File: src/rtl/loctag_pkg.sv
// Shared encodings and constants for the loctag backscatter frame sequencer.
package loctag_pkg;

  typedef enum logic [2:0] {
    S_IDLE     = 3'd0,
    S_FORCE    = 3'd1,
    S_TONE     = 3'd2,
    S_CAPTURE  = 3'd3,
    S_PREAMBLE = 3'd4,
    S_DATA     = 3'd5,
    S_CRC      = 3'd6,
    S_WAIT_END = 3'd7
  } state_t;

  localparam logic [1:0]  MODE_TONE  = 2'b01;
  localparam logic [1:0]  MODE_DATA  = 2'b10;

  localparam logic [31:0] CRC32_POLY = 32'h04C11DB7;
  localparam int          CRC_BITS   = 32;

  // Width of the clk-per-microsecond divider, never narrower than one bit.
  function automatic int div_w(input int clks);
    return (clks > 1) ? $clog2(clks) : 1;
  endfunction

endpackage

File: src/rtl/loctag_crc32_ser.sv
// Serial CRC-32 (poly 0x04C11DB7, zero init, no final XOR): absorbs payload bits, then shifts itself out MSB first.
module loctag_crc32_ser
  import loctag_pkg::*;
(
  input  logic clk,
  input  logic clear,
  input  logic bit_en,
  input  logic d_in,
  input  logic shift_out,
  output logic crc_msb
);

  logic [31:0] crc;

  always_ff @(posedge clk) begin
    if (clear) begin
      crc <= '0;
    end else if (bit_en) begin
      crc <= {crc[30:0], 1'b0} ^ ((crc[31] ^ d_in) ? CRC32_POLY : 32'd0);
    end else if (shift_out) begin
      crc <= {crc[30:0], 1'b0};
    end
  end

  assign crc_msb = crc[31];

endmodule

File: src/rtl/loctag_frame_seq.sv
// Backscatter frame sequencer: sensor capture, preamble, then payload + CRC-32 as a DBPSK invert stream at 1 bit/us.
module loctag_frame_seq
  import loctag_pkg::*;
#(
  parameter int CLKS_PER_US   = 50,
  parameter int ADDR_W        = 6,
  parameter int PAYLOAD_BYTES = 34,
  parameter int SENSOR_ADDR   = 26,
  parameter int SENSOR_BYTES  = 1,
  parameter int INFO_US       = 3,
  parameter int MOD_START_US  = 462,
  parameter int TIMER_W       = 16
) (
  input  logic              clk,
  input  logic              reset,
  input  logic              trig,
  input  logic              force_fs,
  input  logic [1:0]        mode,
  input  logic              cfg_we,
  input  logic [ADDR_W-1:0] cfg_addr,
  input  logic [7:0]        cfg_data,
  output logic              cfg_err,
  output logic              sensor_req,
  input  logic              sensor_valid,
  input  logic [7:0]        sensor_data,
  output logic              sensor_stale,
  output logic              fs_en,
  output logic              mod_invert,
  output logic              busy,
  output logic [2:0]        state_o
);

  localparam int DIV_W = div_w(CLKS_PER_US);
  localparam int CNT_W = ADDR_W + 1;

  localparam logic [DIV_W-1:0]   DIV_LAST  = DIV_W'(CLKS_PER_US - 1);
  localparam logic [TIMER_W-1:0] INFO_LAST = TIMER_W'(INFO_US - 1);
  localparam logic [TIMER_W-1:0] PRE_LAST  = TIMER_W'(MOD_START_US - 1);
  localparam logic [TIMER_W-1:0] DATA_LAST = TIMER_W'(8 * PAYLOAD_BYTES - 1);
  localparam logic [TIMER_W-1:0] CRC_LAST  = TIMER_W'(CRC_BITS - 1);
  localparam logic [CNT_W-1:0]   SENS_N    = CNT_W'(SENSOR_BYTES);
  localparam logic [ADDR_W:0]    PAY_N     = (ADDR_W + 1)'(PAYLOAD_BYTES);
  localparam logic [ADDR_W-1:0]  SENS_BASE = ADDR_W'(SENSOR_ADDR);

  state_t             state, state_next;
  logic               trig_m, trig_s;
  logic [DIV_W-1:0]   div;
  logic [TIMER_W-1:0] us_cnt;
  logic               us_tick, period_start, entry;

  logic [7:0]         buffer [2**ADDR_W];
  logic [CNT_W-1:0]   cap_cnt, cap_cnt_nx;
  logic [ADDR_W-1:0]  cap_addr;
  logic               req_open, cap_hold, cap_we, req_d;
  logic               cfg_ok, cfg_err_d;
  logic               data_bit, data_adv, crc_adv, crc_clear, crc_msb;
  logic               fs_en_d, inv_d;

  // Trigger synchroniser stages
  always_ff @(posedge clk) begin
    if (reset) begin
      trig_m <= 1'b0;
      trig_s <= 1'b0;
    end else begin
      trig_m <= trig;
      trig_s <= trig_m;
    end
  end

  // State register and per-state microsecond timer
  assign us_tick      = (div == DIV_LAST);
  assign period_start = (div == '0);
  assign entry        = (state_next != state);

  always_ff @(posedge clk) begin
    if (reset) begin
      state  <= S_IDLE;
      div    <= '0;
      us_cnt <= '0;
    end else begin
      state <= state_next;
      if (entry || us_tick) div <= '0;
      else                  div <= div + DIV_W'(1);
      if (entry)        us_cnt <= '0;
      else if (us_tick) us_cnt <= us_cnt + TIMER_W'(1);
    end
  end

  always_comb begin
    state_next = state;
    if (force_fs) begin
      state_next = S_FORCE;
    end else if (!trig_s) begin
      state_next = S_IDLE;
    end else begin
      case (state)
        S_IDLE: begin
          if (mode == MODE_DATA)      state_next = S_CAPTURE;
          else if (mode == MODE_TONE) state_next = S_TONE;
        end
        S_FORCE:    state_next = S_IDLE;
        S_TONE:     state_next = S_TONE;
        S_CAPTURE:  if (us_tick && us_cnt == INFO_LAST) state_next = S_PREAMBLE;
        S_PREAMBLE: if (us_tick && us_cnt == PRE_LAST)  state_next = S_DATA;
        S_DATA:     if (us_tick && us_cnt == DATA_LAST) state_next = S_CRC;
        S_CRC:      if (us_tick && us_cnt == CRC_LAST)  state_next = S_WAIT_END;
        S_WAIT_END: state_next = S_WAIT_END;
        default:    state_next = S_IDLE;
      endcase
    end
  end

  // In DATA the microsecond count doubles as the payload bit index.
  assign data_bit  = buffer[us_cnt[ADDR_W+2:3]][us_cnt[2:0]];
  assign cap_addr  = SENS_BASE + cap_cnt[ADDR_W-1:0];
  assign crc_clear = (state_next == S_DATA) && (state != S_DATA);

  always_comb begin
    cfg_ok     = cfg_we && (state == S_IDLE) && ({1'b0, cfg_addr} < PAY_N);
    cfg_err_d  = cfg_we && !cfg_ok;
    cap_hold   = (state == S_CAPTURE) &&
                 (state_next == S_CAPTURE || state_next == S_PREAMBLE);
    cap_we     = cap_hold && req_open && sensor_valid;
    cap_cnt_nx = cap_we ? cap_cnt + CNT_W'(1) : cap_cnt;
    req_d      = ((state_next == S_CAPTURE) && (state != S_CAPTURE) && (SENS_N != '0)) ||
                 (cap_we && (state_next == S_CAPTURE) && (cap_cnt_nx < SENS_N));
    data_adv   = (state == S_DATA) && period_start &&
                 (state_next == S_DATA || state_next == S_CRC);
    crc_adv    = (state == S_CRC) && period_start &&
                 (state_next == S_CRC || state_next == S_WAIT_END);
    fs_en_d    = (state_next != S_IDLE);
    inv_d      = 1'b0;
    if (state_next == S_DATA || state_next == S_CRC || state_next == S_WAIT_END)
      inv_d = mod_invert ^ (data_adv & data_bit) ^ (crc_adv & crc_msb);
  end

  loctag_crc32_ser u_crc (
    .clk       (clk),
    .clear     (crc_clear),
    .bit_en    (data_adv),
    .d_in      (data_bit),
    .shift_out (crc_adv),
    .crc_msb   (crc_msb)
  );

  // Capture bookkeeping and registered outputs
  always_ff @(posedge clk) begin
    if (reset) begin
      cap_cnt      <= '0;
      req_open     <= 1'b0;
      sensor_stale <= 1'b0;
      fs_en        <= 1'b0;
      mod_invert   <= 1'b0;
      sensor_req   <= 1'b0;
      cfg_err      <= 1'b0;
    end else begin
      cap_cnt <= entry ? '0 : cap_cnt_nx;
      if (req_d)                                  req_open <= 1'b1;
      else if (cap_we || state_next != S_CAPTURE) req_open <= 1'b0;
      if (state == S_CAPTURE && state_next == S_PREAMBLE)
        sensor_stale <= (cap_cnt_nx < SENS_N);
      fs_en      <= fs_en_d;
      mod_invert <= inv_d;
      sensor_req <= req_d;
      cfg_err    <= cfg_err_d;
    end
  end

  // Payload buffer keeps its contents across reset
  always_ff @(posedge clk) begin
    if (cap_we)      buffer[cap_addr] <= sensor_data;
    else if (cfg_ok) buffer[cfg_addr] <= cfg_data;
  end

  assign busy    = (state != S_IDLE);
  assign state_o = state;

endmodule

File: config.mk
export PLATFORM = asap7
export DESIGN_NAME = loctag_frame_seq
export DESIGN_NICKNAME = d
export VERILOG_FILES = /design/src/rtl/loctag_pkg.sv /design/src/rtl/loctag_crc32_ser.sv /design/src/rtl/loctag_frame_seq.sv
export SDC_FILE = /design/constraint.sdc
export NUM_CORES = 1
export LEC_CHECK = 0
export ABC_AREA = 0
export BUFFER_PORTS_ARGS = -buffer_cell BUFx4_ASAP7_75t_R
export CORE_ASPECT_RATIO = 1.1
export CORE_MARGIN = 3
export CORE_UTILIZATION = 30
export CORNER = BC
export DETAILED_ROUTE_END_ITERATION = 8
export SETUP_SLACK_MARGIN = 50.0
export SKIP_LAST_GASP = 1
export SYNTH_ARGS = -nofsm -noshare
export SYNTH_HDL_FRONTEND = slang
export SYNTH_SLANG_ARGS = --single-unit
export TNS_END_PERCENT = 50
File: constraint.sdc
# times in ps, capacitances in fF
create_clock -name clk -period 560 [get_ports clk]
set_input_delay 168 -clock clk [delete_from_list [all_inputs] [get_ports clk]]
set_output_delay 168 -clock clk [all_outputs]
set_load 5 [all_outputs]
* Word level (Yosys, flattened, before mapping)
Memories as Yosys holds them, arrays and structs flattened. A register that Yosys moved wholly into a read port is not among the register bits.
Cells that the tools add are included.
** Cells by class
- $add $sub $neg :: 4
- Magnitude comparators :: 3
- Equal/unequal tests :: 23
- Muxes and demuxes :: 27
- Bitwise gates (word level) :: 7
- Reductions and logical operators :: 37
** Operator list (count)
- 32-bit 2-to-1 mux :: 2
- 16-bit by 9-bit equality test with 1-bit output, second input constant :: 2
- 32-bit bitwise XOR :: 1
- 27-bit 2-to-1 mux :: 1
- 3-bit equality test, second input constant :: 8
- 3-bit 2-to-1 mux :: 8
- 3-bit one-hot mux with 8 select lines :: 1
- 1-bit logical AND :: 19
- 6-bit 2-to-1 mux :: 3
- 16-bit by 1-bit adder with 16-bit output, second input constant :: 1
- 16-bit by 2-bit equality test with 1-bit output, second input constant :: 1
- 16-bit by 5-bit equality test with 1-bit output, second input constant :: 1
- 3-bit by 2-bit equality test with 1-bit output, second input constant :: 3
- 1-bit 2-to-1 mux :: 9
- 8-bit 2-to-1 mux :: 1
- 8-bit OR reduction :: 1
- 7-bit by 1-bit adder with 7-bit output, second input constant :: 1
- 1-bit logical OR :: 7
- 7-bit by 1-bit < comparator with 1-bit output, second input constant :: 1
- 7-bit 2-to-1 mux :: 1
- 5-bit by 6-bit adder with 6-bit output, first input constant :: 1
- 6-bit by 1-bit adder with 6-bit output, second input constant :: 1
- 6-bit equality test, second input constant :: 1
- 6-bit logical NOT :: 1
- other kinds (17) :: 25
** Word-level totals
- Flip-flop bits (word level) :: 72
- Memory bits (writable) :: 512
- Input port bits :: 30
- Output and inout port bits :: 9
- Word-level logic and storage cells :: 115
- Memories kept :: 1
** Memories
- buffer :: words 64, bits a word 8, rd ports 1, clocked after memory_dff 1, wr ports 1, RTL line loctag_frame_seq.sv:51 : logic [7:0] buffer [2**ADDR_W];

* Depth between registers and ports, before layout
Gate-level depths: netlist of the first run.
- Depth after elaboration :: 16
- Gate-level depth with buffers :: 15
- Gate-level depth less buffers :: 10

* Cells and area by module
From an unflattened synthesis of the first run, not the netlist that was laid out.
** Unflattened totals
- Cells, all modules :: 3347
- Area total of the unflattened synthesis :: 418.227 um^2
** Modules (own cells, without submodules)
- loctag_frame_seq :: times used 1, cells each 3196, area each 397.174 um^2, sequential area each 162.713 um^2
- loctag_crc32_ser :: times used 1, cells each 151, area each 21.054 um^2, sequential area each 9.331 um^2

* Worst setup path after synthesis of the first run
Ideal clock, no wire load.
- Path kind :: input port to flip-flop
- Start point :: in force_fs
- End point :: mem buffer[41][6]
- Library setup time :: 15.1 ps
- Arrival time :: 446.2 ps
- Required time :: 544.9 ps
- Slack :: 98.8 ps
- Stages :: 13
- Path buffers :: 3
- Path through :: BUFx4f -> OR2x2 -> OR3x1 -> OR5x1 -> AO31x2 -> AO21x2 -> AO21x1 -> OAI21x1 -> BUFx6f -> NAND2x2 -> BUFx3 -> NAND2x1 -> OA21x2
** Between the ends
- Longest elaborated chain between the ends :: 10
- Elaborated cells between the ends (all ways) :: 15
** RTL lines
- start, declared :: RTL line loctag_frame_seq.sv:17 : input logic force_fs,
- 3-bit 2-to-1 mux * :: RTL line loctag_frame_seq.sv:91 : if (force_fs) begin
- 3-bit by 2-bit equality test with 1-bit output or 3-bit equality test (tied branches) :: RTL line loctag_frame_seq.sv:122 : (state_next == S_CAPTURE || state_next == S_PREAMBLE);
- 1-bit logical OR * :: RTL line loctag_frame_seq.sv:122
- 1-bit logical AND * :: RTL line loctag_frame_seq.sv:121 : cap_hold = (state == S_CAPTURE) &&
- 1-bit logical AND * (2 in a row) :: RTL line loctag_frame_seq.sv:123 : cap_we = cap_hold && req_open && sensor_valid;
- 1-bit 2-to-1 mux :: RTL line loctag_frame_seq.sv:171 : if (cap_we) buffer[cap_addr] <= sensor_data;
- 1-bit 2-to-1 mux (implied by the code) :: RTL line loctag_frame_seq.sv:172 : else if (cfg_ok) buffer[cfg_addr] <= cfg_data;
- 8-bit OR reduction (no source line)
- 8-bit 2-to-1 mux (no source line) (tied with other cells)
- end, declared :: RTL line loctag_frame_seq.sv:51
Every way passes the cells marked *; elsewhere a longest branch is shown, timed or not.

==> results of run 1 <==
cells by family after synthesis:
family / share of synthesized area
XOR/XNOR: 0.00487
AND/OR/NAND/NOR: 0.216
AO/OA/AOI/OAI: 0.295
buffers and inverters: 0.0819
flip-flops: 0.402
sequential cells by signal, summed over array words and instances (netlist names), named ones only:
register and count:
fs_en 1, req_open 1, us_cnt 16, mod_invert 1, trig_m 1, state_o 3, buffer 512, u_crc.crc 32
div 6, sensor_req 1, trig_s 1, cap_cnt 7, cfg_err 1, sensor_stale 1
worst max-delay path by stage:
| stage | start | to | slack (ps) | depth (start not counted) |
|---|---|---|---|---|
| 3_3_place_gp | force_fs | buffer[51][0]$_DFFE_PP_ | 48 | 13 |
| 5_1_grt | register | u_crc.crc[26]$_SDFFE_PP0P_ | 65 | 10 |
| 6_report | register | u_crc.crc[2]$_SDFFE_PP0P_ | 48 | 10 |
| 3_5_place_dp | force_fs | buffer[51][3]$_DFFE_PP_ | 43 | 13 |
| 4_1_cts | register | u_crc.crc[2]$_SDFFE_PP0P_ | 110 | 11 |
| 2_1_floorplan | force_fs | buffer[41][6]$_DFFE_PP_ | 99 | 13 |
metrics by stage:
step,std cells,hold slack [ps],util,area (µm²)
after floorplan,3327,32.4,-,428
after global placement,3511,33.4,0.302,425
after detailed placement,3511,33.7,0.302,425
after CTS,3572,34.0,0.313,440
after global routing,3572,34.4,0.313,440
final,3572,33.6,0.313,440
area by class of cell:
class	count	share of cell area
Multi-Input combinational cell	2213	0.501
Sequential cell	590	0.391
Clock buffer	51	0.0309
Timing Repair Buffer	110	0.0263
Tap cell	363	0.0240
Inverter	235	0.0235
Clock inverter	10	0.00308
worst max-delay path: stages (launching register included):
cell and delay (ps):
DFFHQNx3 74, BUFx6f 32, OA211x2 69, OA21x2 19, OR3x1 25, OA211x2 28, OAI21x1 10, AND5x1 38
OA21x2 42, OA31x2 29, OA31x2 21
cell usage in the layout (no fill, tap or decap), drive strengths merged, types with 2 or more instances in the layout:
cell | synthesis | final
OR4 | 20 | 20
OR3 | 66 | 66
OAI22 | 3 | 3
DFFHQN | 590 | 590
XOR2 | 5 | 5
AND4 | 20 | 20
NOR3 | 5 | 5
AND2 | 68 | 68
AO31 | 2 | 2
AOI211 | 5 | 5
NOR2 | 47 | 47
OA33 | 2 | 2
OA211 | 184 | 184
AOI22 | 3 | 3
OR5 | 7 | 7
AO32 | 8 | 8
XNOR2 | 8 | 8
INV | 235 | 244
NAND2 | 611 | 611
OA21 | 503 | 503
AO222 | 10 | 10
OR2 | 54 | 54
AND3 | 118 | 118
BUF | 289 | 161
AO33 | 14 | 14
AO221 | 7 | 7
AO21 | 271 | 271
AOI21 | 83 | 83
OAI21 | 58 | 58
OA31 | 21 | 21
AND5 | 6 | 6
power by group through the flow:
stage                     Combinational (mW)  Sequential, mW  Clock (mW)
after detailed placement               0.406            1.86           0
after floorplan                        0.355            1.86           0
after CTS                              0.408            1.81        1.32
after global routing                   0.426            1.81        1.36
after global placement                 0.405            1.86           0
final                                  0.409            1.81        1.32
layer usage:
metal  part of all wire  track usage  vias to the layer above
M7                    0            0                        -
M6                    0            0                        0
M5                0.014      0.00753                        0
M4                0.090       0.0155                      123
M3                 0.48        0.128                     1467
M2                 0.42        0.159                    16819
M1                    -            -                    11010
==> flow_metrics.tcl, run 1 <==
set metrics [dict create \
    dp_hpwl_um 7060 \
    grt_pass1_vias 24641 \
    drt_pass1_iterations 4 \
    clock-sinks 590 \
    rows 145 \
    netlist_area_um2 428 \
    core_mm2 0.00141 \
    critPathMaxFanout 95 \
    intPower_mw 2.67 \
    ys_warn_count 1 \
    die_area_mm2 0.00192 \
    power.switching_uw 865 \
    crit_arrival_ps 575 \
    synth_top_cells_by_area "DFFHQNx1 40%, NAND2x1 12%, OA21x2 12%" \
    finalCritPeriodShare 0.914 \
    vias 29419 \
    wl_m2_um 4500 \
    r2r_slack_ps 48 \
    worst-endpoint-required_ps 623 \
    power_frac_clock 0.372 \
    ctsLongestPathBuffers 3 \
    r2r_end "u_crc.crc[2]$_SDFFE_PP0P_" \
    cts_buffers 34 \
    track_usage 0.0641 \
    yosys.area.top_type "DFFHQNx1" \
    root_buffer "BUFx8" \
    grt_max_degree 96 \
    crit_type "reg -> reg" \
    totalWireLength_um 10800 \
    max_freq_mhz 1950 \
    overflow 0 \
    endpoint_kind "register" \
    drc 0 \
    fin_skew_ps 8.38 \
    synth-async-reset-ratio 0 \
    ys_ff_latch 590 \
    cts_tree "built" \
    die-height_um 45.6 \
    hold_end "trig_s$_SDFF_PP0_" \
    die_x_um 42.0 \
    clkSlewWorstSetupHoldPaths_ps 14 \
    syn_avg_cell_area_um2 0.129 \
    gp_congestion 0.581 \
    area.growth.synth_to_final_pct 2.92 \
    netSwitchingFraction 0.245 \
    min_period_ps 512 \
    violations "slew limit" \
    p_leak_nw 318 \
    place_ws_ps 43.5 \
    p_comb_frac 0.116 \
    htree_levels 2 \
    maxCapViolCount 0 \
    yosysSeqAreaShare 0.402 \
    setup-tns-final_ps 0 \
    power.total_mw 3.53 \
    synth_nets 3357 \
    setup.worst_path.start_class "register" \
    wl_m3_um 5170 \
    clk_latency_ps 77 \
    ioPinCount 39 \
    ant_nets 0 \
    cts_setup_buffers 0 \
    yosysMostFrequentCell "DFFHQNx1" \
    regArea_um2 172 \
    maxSlewHeadroom -0.00479 \
    synth_top_area_frac 0.402 \
    syn_inst 3327 \
    grt_pass1_wl_um 15400 \
    whs_path_depth 1 \
    wl_per_cell_um 3.02 \
    synth_ff_type "DFFHQNx1" \
    multi_input_area_um2 221 \
    synthTopCellsByCount "590 x DFFHQNx1, 589 x NAND2x1, 503 x OA21x2" \
    port_buffers 38 \
    cts-resized-gates 0 \
    fillerInstances 6239 \
    post_route_cells_drive_above_1_share 0.336 \
    finish.net_count 3214 \
    diodes 0 \
    outcome "finished, violations left" \
    tightestPinTransition_ps 322 \
    drt_iter0_markers 836 \
    drv_slew 6 \
    rsz0062_at_grt "no" \
    pwr_density_cell_mw_per_mm2 8020 \
    min-delay-path-class "reg -> reg" \
    wl_m4_um 971 \
    p_seq_frac 0.512 \
    ir_drop_mv 3.42 \
    layout_setup_ws_ps 48.3 \
    start_util 0.304 \
    reg2reg_depth 10 \
    finalSetupViolations 0 \
    finalHoldViolations 0 \
    synth.distinct_cells 46 \
    holdBufCountCts 0 \
    hp-start "trig_m$_SDFF_PP0_" \
    viasPerCell 8.24 \
]
(Power assumes the default switching activity.)
==> run 2: changes to the inputs <==
--- a/config.mk
+++ b/config.mk
@@ -16,5 +16,7 @@
 export SKIP_LAST_GASP = 1
 export SYNTH_ARGS = -nofsm -noshare
 export SYNTH_HDL_FRONTEND = slang
+export SYNTH_HIERARCHICAL = 1
+export SYNTH_MINIMUM_KEEP_SIZE = 0
 export SYNTH_SLANG_ARGS = --single-unit
-export TNS_END_PERCENT = 50
+export TNS_END_PERCENT = 100
==> flow_metrics.tcl, run 2 <==
set metrics [dict create \
    whs_path_depth 1 \
    synth_top_cells_by_area "DFFHQNx1 41%, OA21x2 13%, NAND2x1 13%" \
    reg2reg_depth 12 \
    max_freq_mhz 2140 \
    tightestPinTransition_ps 220 \
    numPlacedInstances 3546 \
    largestRegisters "buffer: 512 flops, u_crc/crc: 32 flops, us_cnt: 16 flops" \
    p_leak_nw 313 \
    synth.distinct_cells 41 \
    drt_pass1_iterations 4 \
    netlist_area_um2 418 \
    post_route_cells_drive_above_1_share 0.340 \
    largest_register_ffs 512 \
    core_mm2 0.00138 \
    yosys.area.top_type "DFFHQNx1" \
    finalCritPeriodShare 0.835 \
    finalSetupViolations 0 \
    layout_commonest_cell "NAND2x1" \
    critPathMaxFanout 51 \
    grt_pass1_vias 24505 \
    ioPinCount 39 \
    grt_max_degree 133 \
    drt_iter0_markers 733 \
    drv_slew 0 \
    diodes 0 \
    clock-sinks 590 \
    track_usage 0.0596 \
    yosysMostFrequentCell "NAND2x1" \
    cp_slowest_cell "DFFHQNx3" \
    outcome "complete, no violations" \
    min_period_ps 467 \
    root_buffer "BUFx8" \
    ys_ff_latch 590 \
    die-height_um 45.2 \
    ctsLongestPathBuffers 3 \
    area.growth.synth_to_final_pct 3.81 \
    cts_tree "built" \
    clk_latency_ps 85 \
    vias 28710 \
    drc 0 \
    cp_cell_sequence "BUFx6f -> OA211x2 -> OR3x1 -> OA211x2 -> OR3x1 -> AOI22x1 -> OA211x2 -> AOI22x1 -> XNOR2x1 -> BUFx3 -> AO32x1 -> OA21x2" \
    min-delay-path-class "reg -> reg" \
    die_x_um 41.6 \
    layout_common_cells "620 x NAND2x1, 587 x DFFHQNx1, 539 x OA21x2" \
    synth-async-reset-ratio 0 \
    overflow 0 \
    wl_m3_um 4830 \
    ant_nets 0 \
    crit_arrival_ps 541 \
    setup-tns-final_ps 0 \
    holdBufCountCts 0 \
    maxSlewHeadroom 0.311 \
    wl_m4_um 633 \
    fin_skew_ps 11.4 \
    dp_hpwl_um 6220 \
    cpPeakStageDelay_ps 84 \
    syn_inst 3347 \
    grt_pass1_wl_um 14400 \
    maxCapViolCount 0 \
    rsz0062_at_grt "no" \
    r2r_end "u_crc/crc[7]$_SDFFE_PP0P_" \
    yosysSeqAreaShare 0.411 \
    critical_path_buf_inv_count 2 \
    wl_m2_um 4150 \
    finalHoldViolations 0 \
    finalNonFillerCells 3604 \
    viasPerCell 7.97 \
    largest-register "buffer" \
    endpoint_kind "register" \
    wl_per_cell_um 2.72 \
    die_area_mm2 0.00188 \
    htree_levels 1 \
    ir_drop_mv 3.60 \
    setup.worst_path.start_class "register" \
    synthTopCellsByCount "620 x NAND2x1, 590 x DFFHQNx1, 539 x OA21x2" \
    start_util 0.303 \
    totalWireLength_um 9800 \
    crit_type "reg -> reg" \
    syn_avg_cell_area_um2 0.125 \
    ys_warn_count 33 \
    hold_end "trig_s$_SDFF_PP0_" \
    hp-start "trig_m$_SDFF_PP0_" \
    clkSlewWorstSetupHoldPaths_ps 15 \
    cts_setup_buffers 0 \
    synth_top_area_frac 0.411 \
    finish.net_count 3248 \
    cpLargestDelayFamily "compound AO/OA/AOI/OAI gates" \
    pwr_density_cell_mw_per_mm2 8340 \
    crit_path_frequent_cell "OA211x2" \
    rows 144 \
    cts_buffers 31 \
    synth_ff_type "DFFHQNx1" \
    worst-endpoint-required_ps 634 \
    port_buffers 38 \
    synth_nets 3377 \
    gp_congestion 0.568 \
    cts-resized-gates 0 \
    r2r_slack_ps 93 \
]
## run 2: logic make-up after synthesis
logic type / count (synthesis) / share of synthesized area
simple gates: 957 / 0.204
buf+inv: 602 / 0.0860
compound gates: 1183 / 0.292
xor+xnor: 15 / 0.00582
flops: 590 / 0.411
## run 2: worst max path at each step
stage | end | depth (start not counted) | slack, ps | startpoint
4_1_cts | u_crc/crc[8]$_SDFFE_PP0P_ | 12 | 130 | register
6_report | u_crc/crc[7]$_SDFFE_PP0P_ | 12 | 93 | register
3_5_place_dp | buffer[21][7]$_DFFE_PP_ | 10 | 77 | cfg_addr[2]
2_1_floorplan | buffer[49][5]$_DFFE_PP_ | 12 | 142 | force_fs
5_1_grt | u_crc/crc[7]$_SDFFE_PP0P_ | 12 | 100 | register
3_3_place_gp | buffer[21][7]$_DFFE_PP_ | 10 | 78 | cfg_addr[2]
## run 2: final cells by class
type	count	area, µm²
Clock buffer	48	13.4
Fill cell	6244	947
Sequential cell	590	172
Tap cell	361	10.5
Multi-Input combinational cell	2155	210
Clock inverter	10	1.18
Inverter	312	13.7
Timing Repair Buffer	128	12.9
## run 2: metrics by stage
step / setup slack, ps / utilization / area, µm² / total power [mW] / hold slack (ps)
5_1_grt: 99.7 / 0.314 / 434 / 3.70 / 31.0
6_report: 92.7 / 0.314 / 434 / 3.62 / 30.1
2_1_floorplan: 142 / - / 418 / 2.33 / 32.7
3_5_place_dp: 77.5 / 0.304 / 420 / 2.38 / 33.2
3_3_place_gp: 78.4 / 0.304 / 420 / 2.38 / 33.4
4_1_cts: 130 / 0.314 / 434 / 3.63 / 29.6
## run 2: layer usage
metal,GRT usage,vias to the layer above,share of wire
M1,-,11009,-
M2,0.147,16404,0.42
M3,0.123,1200,0.49
M4,0.00782,97,0.065
M5,0.00899,0,0.020
M6,0,0,0
M7,0,-,0
## run 2: power by group
group	leakage, nW	internal (mW)	switching (mW)
clock	14.1	0.695	0.597
combinational	214	0.260	0.221
sequential	85.6	1.79	0.0528
total	313	2.75	0.871
==> run 3: changes to the inputs <==
--- a/config.mk
+++ b/config.mk
@@ -5,7 +5,7 @@
 export SDC_FILE = /design/constraint.sdc
 export NUM_CORES = 1
 export LEC_CHECK = 0
-export ABC_AREA = 0
+export ABC_AREA = 1
 export BUFFER_PORTS_ARGS = -buffer_cell BUFx4_ASAP7_75t_R
 export CORE_ASPECT_RATIO = 1.1
 export CORE_MARGIN = 3
==> constraint.sdc (replaced) <==
# times in ps, capacitances in fF
create_clock -name clk -period 470 [get_ports clk]
set_input_delay 141 -clock clk [delete_from_list [all_inputs] [get_ports clk]]
set_output_delay 141 -clock clk [all_outputs]
set_load 5 [all_outputs]
==> flow_metrics.tcl, run 3 <==
set metrics [dict create \
    viasPerCell 7.64 \
    endpoint_kind "register" \
    grt_max_degree 64 \
    largest_register_ffs 512 \
    pwr_density_cell_mw_per_mm2 9350 \
    die_area_mm2 0.00204 \
    gp_congestion 0.577 \
    layout_common_cells "728 x OAI21x1, 639 x NAND2x1, 587 x DFFHQNx1" \
    reg2reg_depth 19 \
    finish.net_count 3489 \
    ir_drop_mv 4.75 \
    cts_buffers 31 \
    synthTopCellsByCount "728 x OAI21x1, 639 x NAND2x1, 590 x DFFHQNx1" \
    die_x_um 43.3 \
    diodes 0 \
    maxCapViolCount 0 \
    drv_slew 0 \
    max_freq_mhz 2440 \
    htree_levels 1 \
    rows 151 \
    ioPinCount 39 \
    rsz0062_at_grt "no" \
    drt_pass1_iterations 7 \
    hold_end "trig_s$_SDFF_PP0_" \
    crit_path_frequent_cell "AOI21x1" \
    largestRegisters "buffer: 512 flops, u_crc/crc: 32 flops, us_cnt: 16 flops" \
    wl_m2_um 4300 \
    tightestPinTransition_ps 165 \
    synth_top_cells_by_area "DFFHQNx1 37%, OAI21x1 18%, NAND2x1 12%" \
    finalHoldViolations 0 \
    clock-sinks 590 \
    totalWireLength_um 10500 \
    numPlacedInstances 3801 \
    root_buffer "BUFx8" \
    wl_m4_um 634 \
    synth_nets 3562 \
    ys_ff_latch 590 \
    port_buffers 38 \
    whs_path_depth 1 \
    top_layer_used "M5" \
    p_leak_nw 325 \
    finalSetupViolations 0 \
    synth_top_area_frac 0.374 \
    critical_path_buf_inv_count 5 \
    r2r_end "u_crc/crc[23]$_SDFFE_PP0P_" \
    wl_per_cell_um 2.73 \
    synth_ff_type "DFFHQNx1" \
    clk_latency_ps 84 \
    clkSlewWorstSetupHoldPaths_ps 15 \
    post_route_cells_drive_above_1_share 0.139 \
    ant_nets 0 \
    finalCritPeriodShare 0.871 \
    critPathMaxFanout 63 \
    wl_m3_um 5460 \
    setup.worst_path.start_class "register" \
    maxSlewHeadroom 0.485 \
    grt_pass1_vias 26124 \
    dp_hpwl_um 7080 \
    start_util 0.303 \
    min_period_ps 410 \
    netlist_area_um2 460 \
    finalNonFillerCells 3860 \
    cpPeakStageDelay_ps 56 \
    syn_inst 3532 \
    power.total_mw 4.47 \
    drc 0 \
    worst-endpoint-required_ps 546 \
    grt_pass1_wl_um 15600 \
    core_mm2 0.00152 \
    outcome "complete, no violations" \
    min-delay-path-class "reg -> reg" \
    cpLargestDelayFamily "compound AO/OA/AOI/OAI gates" \
    yosys.area.top_type "DFFHQNx1" \
    layout_commonest_cell "OAI21x1" \
    synth-async-reset-ratio 0 \
    drt_iter0_markers 587 \
    hp-start "trig_m$_SDFF_PP0_" \
    syn_avg_cell_area_um2 0.130 \
    largest-register "buffer" \
    crit_arrival_ps 485 \
    area.growth.synth_to_final_pct 4.00 \
    overflow 0 \
    cts_tree "built" \
    r2r_slack_ps 60 \
    vias 29499 \
    ctsLongestPathBuffers 3 \
    crit_type "reg -> reg" \
    setup-tns-final_ps 0 \
    yosysSeqAreaShare 0.374 \
    die-height_um 47.1 \
    synth.distinct_cells 41 \
    cp_cell_sequence "BUFx3 -> BUFx6f -> NAND2x1 -> NAND2x1 -> AO21x1 -> AOI21x1 -> OAI21x1 -> AOI21x1 -> INVx1 -> AOI21x1 -> NOR2x1 -> NAND3x1 -> NAND2x1 -> INVx2 -> INVx1 -> OAI21x1 -> NOR2x2 -> AOI21x1 -> AOI21x1" \
    track_usage 0.0604 \
    yosysMostFrequentCell "OAI21x1" \
    cp_slowest_cell "DFFHQNx3" \
    ys_warn_count 33 \
    fin_skew_ps 10.8 \
]
==> run 3: changes by cell type in the layout (fill, tap and decap cells not counted), sizes merged, moves of 40 or more <==
cell	previous run	this run
BUF	176	216
OA21	539	71
AOI21	7	283
INV	321	276
AO21	304	264
OAI21	19	728
NOR2	23	198
OA211	277	18
OR3	157	0
==> run 3: layout make-up <==
type | instances | area (µm²)
multi-input combinational | 2400 | 250
clock buffer | 46 | 13.1
clock inverter | 10 | 0.889
timing repair buffer | 170 | 19.0
fill | 6795 | 1040
sequential | 590 | 172
tap | 378 | 11.0
inverter | 266 | 12.1
==> run 3: kinds of logic after synthesis <==
logic type / synth area share
AO/OA/AOI/OAI: 0.343
XOR/XNOR: 0.00352
buffers and inverters: 0.0826
flip-flops: 0.374
AND/OR/NAND/NOR: 0.197
==> run 3: routing by layer <==
metal | vias up | global-route usage
M1 | 11451 | -
M2 | 16838 | 0.143
M3 | 1105 | 0.131
M4 | 105 | 0.00739
M5 | 0 | 0.00711
M6 | 0 | 0
M7 | - | 0
==> run 3: worst max-delay path by stage <==
stage / slack (ps) / depth (start not counted) / endpoint / from
6_report: 60 / 19 / u_crc/crc[23]$_SDFFE_PP0P_ / register
3_3_place_gp: 17 / 19 / buffer[21][0]$_DFFE_PP_ / mode[1]
5_1_grt: 49 / 19 / u_crc/crc[23]$_SDFFE_PP0P_ / register
3_5_place_dp: 16 / 19 / buffer[21][1]$_DFFE_PP_ / mode[1]
4_1_cts: 57 / 19 / u_crc/crc[12]$_SDFFE_PP0P_ / register
2_1_floorplan: 51 / 19 / buffer[58][5]$_DFFE_PP_ / mode[1]
==> run 3: what timing repair did <==
item                       4_1_cts  5_1_grt
setup buffers                    0        2
gates resized for setup          0        7
hold buffers                     0        0
setup endpoints to repair        0       14
==> run 3: metrics by stage <==
| step | instance area [µm²] | util | worst slack (ps) | hold WS [ps] |
|---|---|---|---|---|
| detailed placement | 464 | 0.305 | 15.9 | 33.1 |
| CTS | 478 | 0.315 | 56.7 | 33.3 |
| floorplan | 460 | - | 51.4 | 32.8 |
| finish | 478 | 0.315 | 60.5 | 33.0 |
| global route | 478 | 0.315 | 49.1 | 33.7 |
| global placement | 464 | 0.305 | 17.2 | 32.9 |
==> run 3: report_power, final <==
group | switching [mW] | internal, mW
registers | 0.137 | 2.21
logic | 0.352 | 0.255
clock network | 0.705 | 0.807
total | 1.19 | 3.28
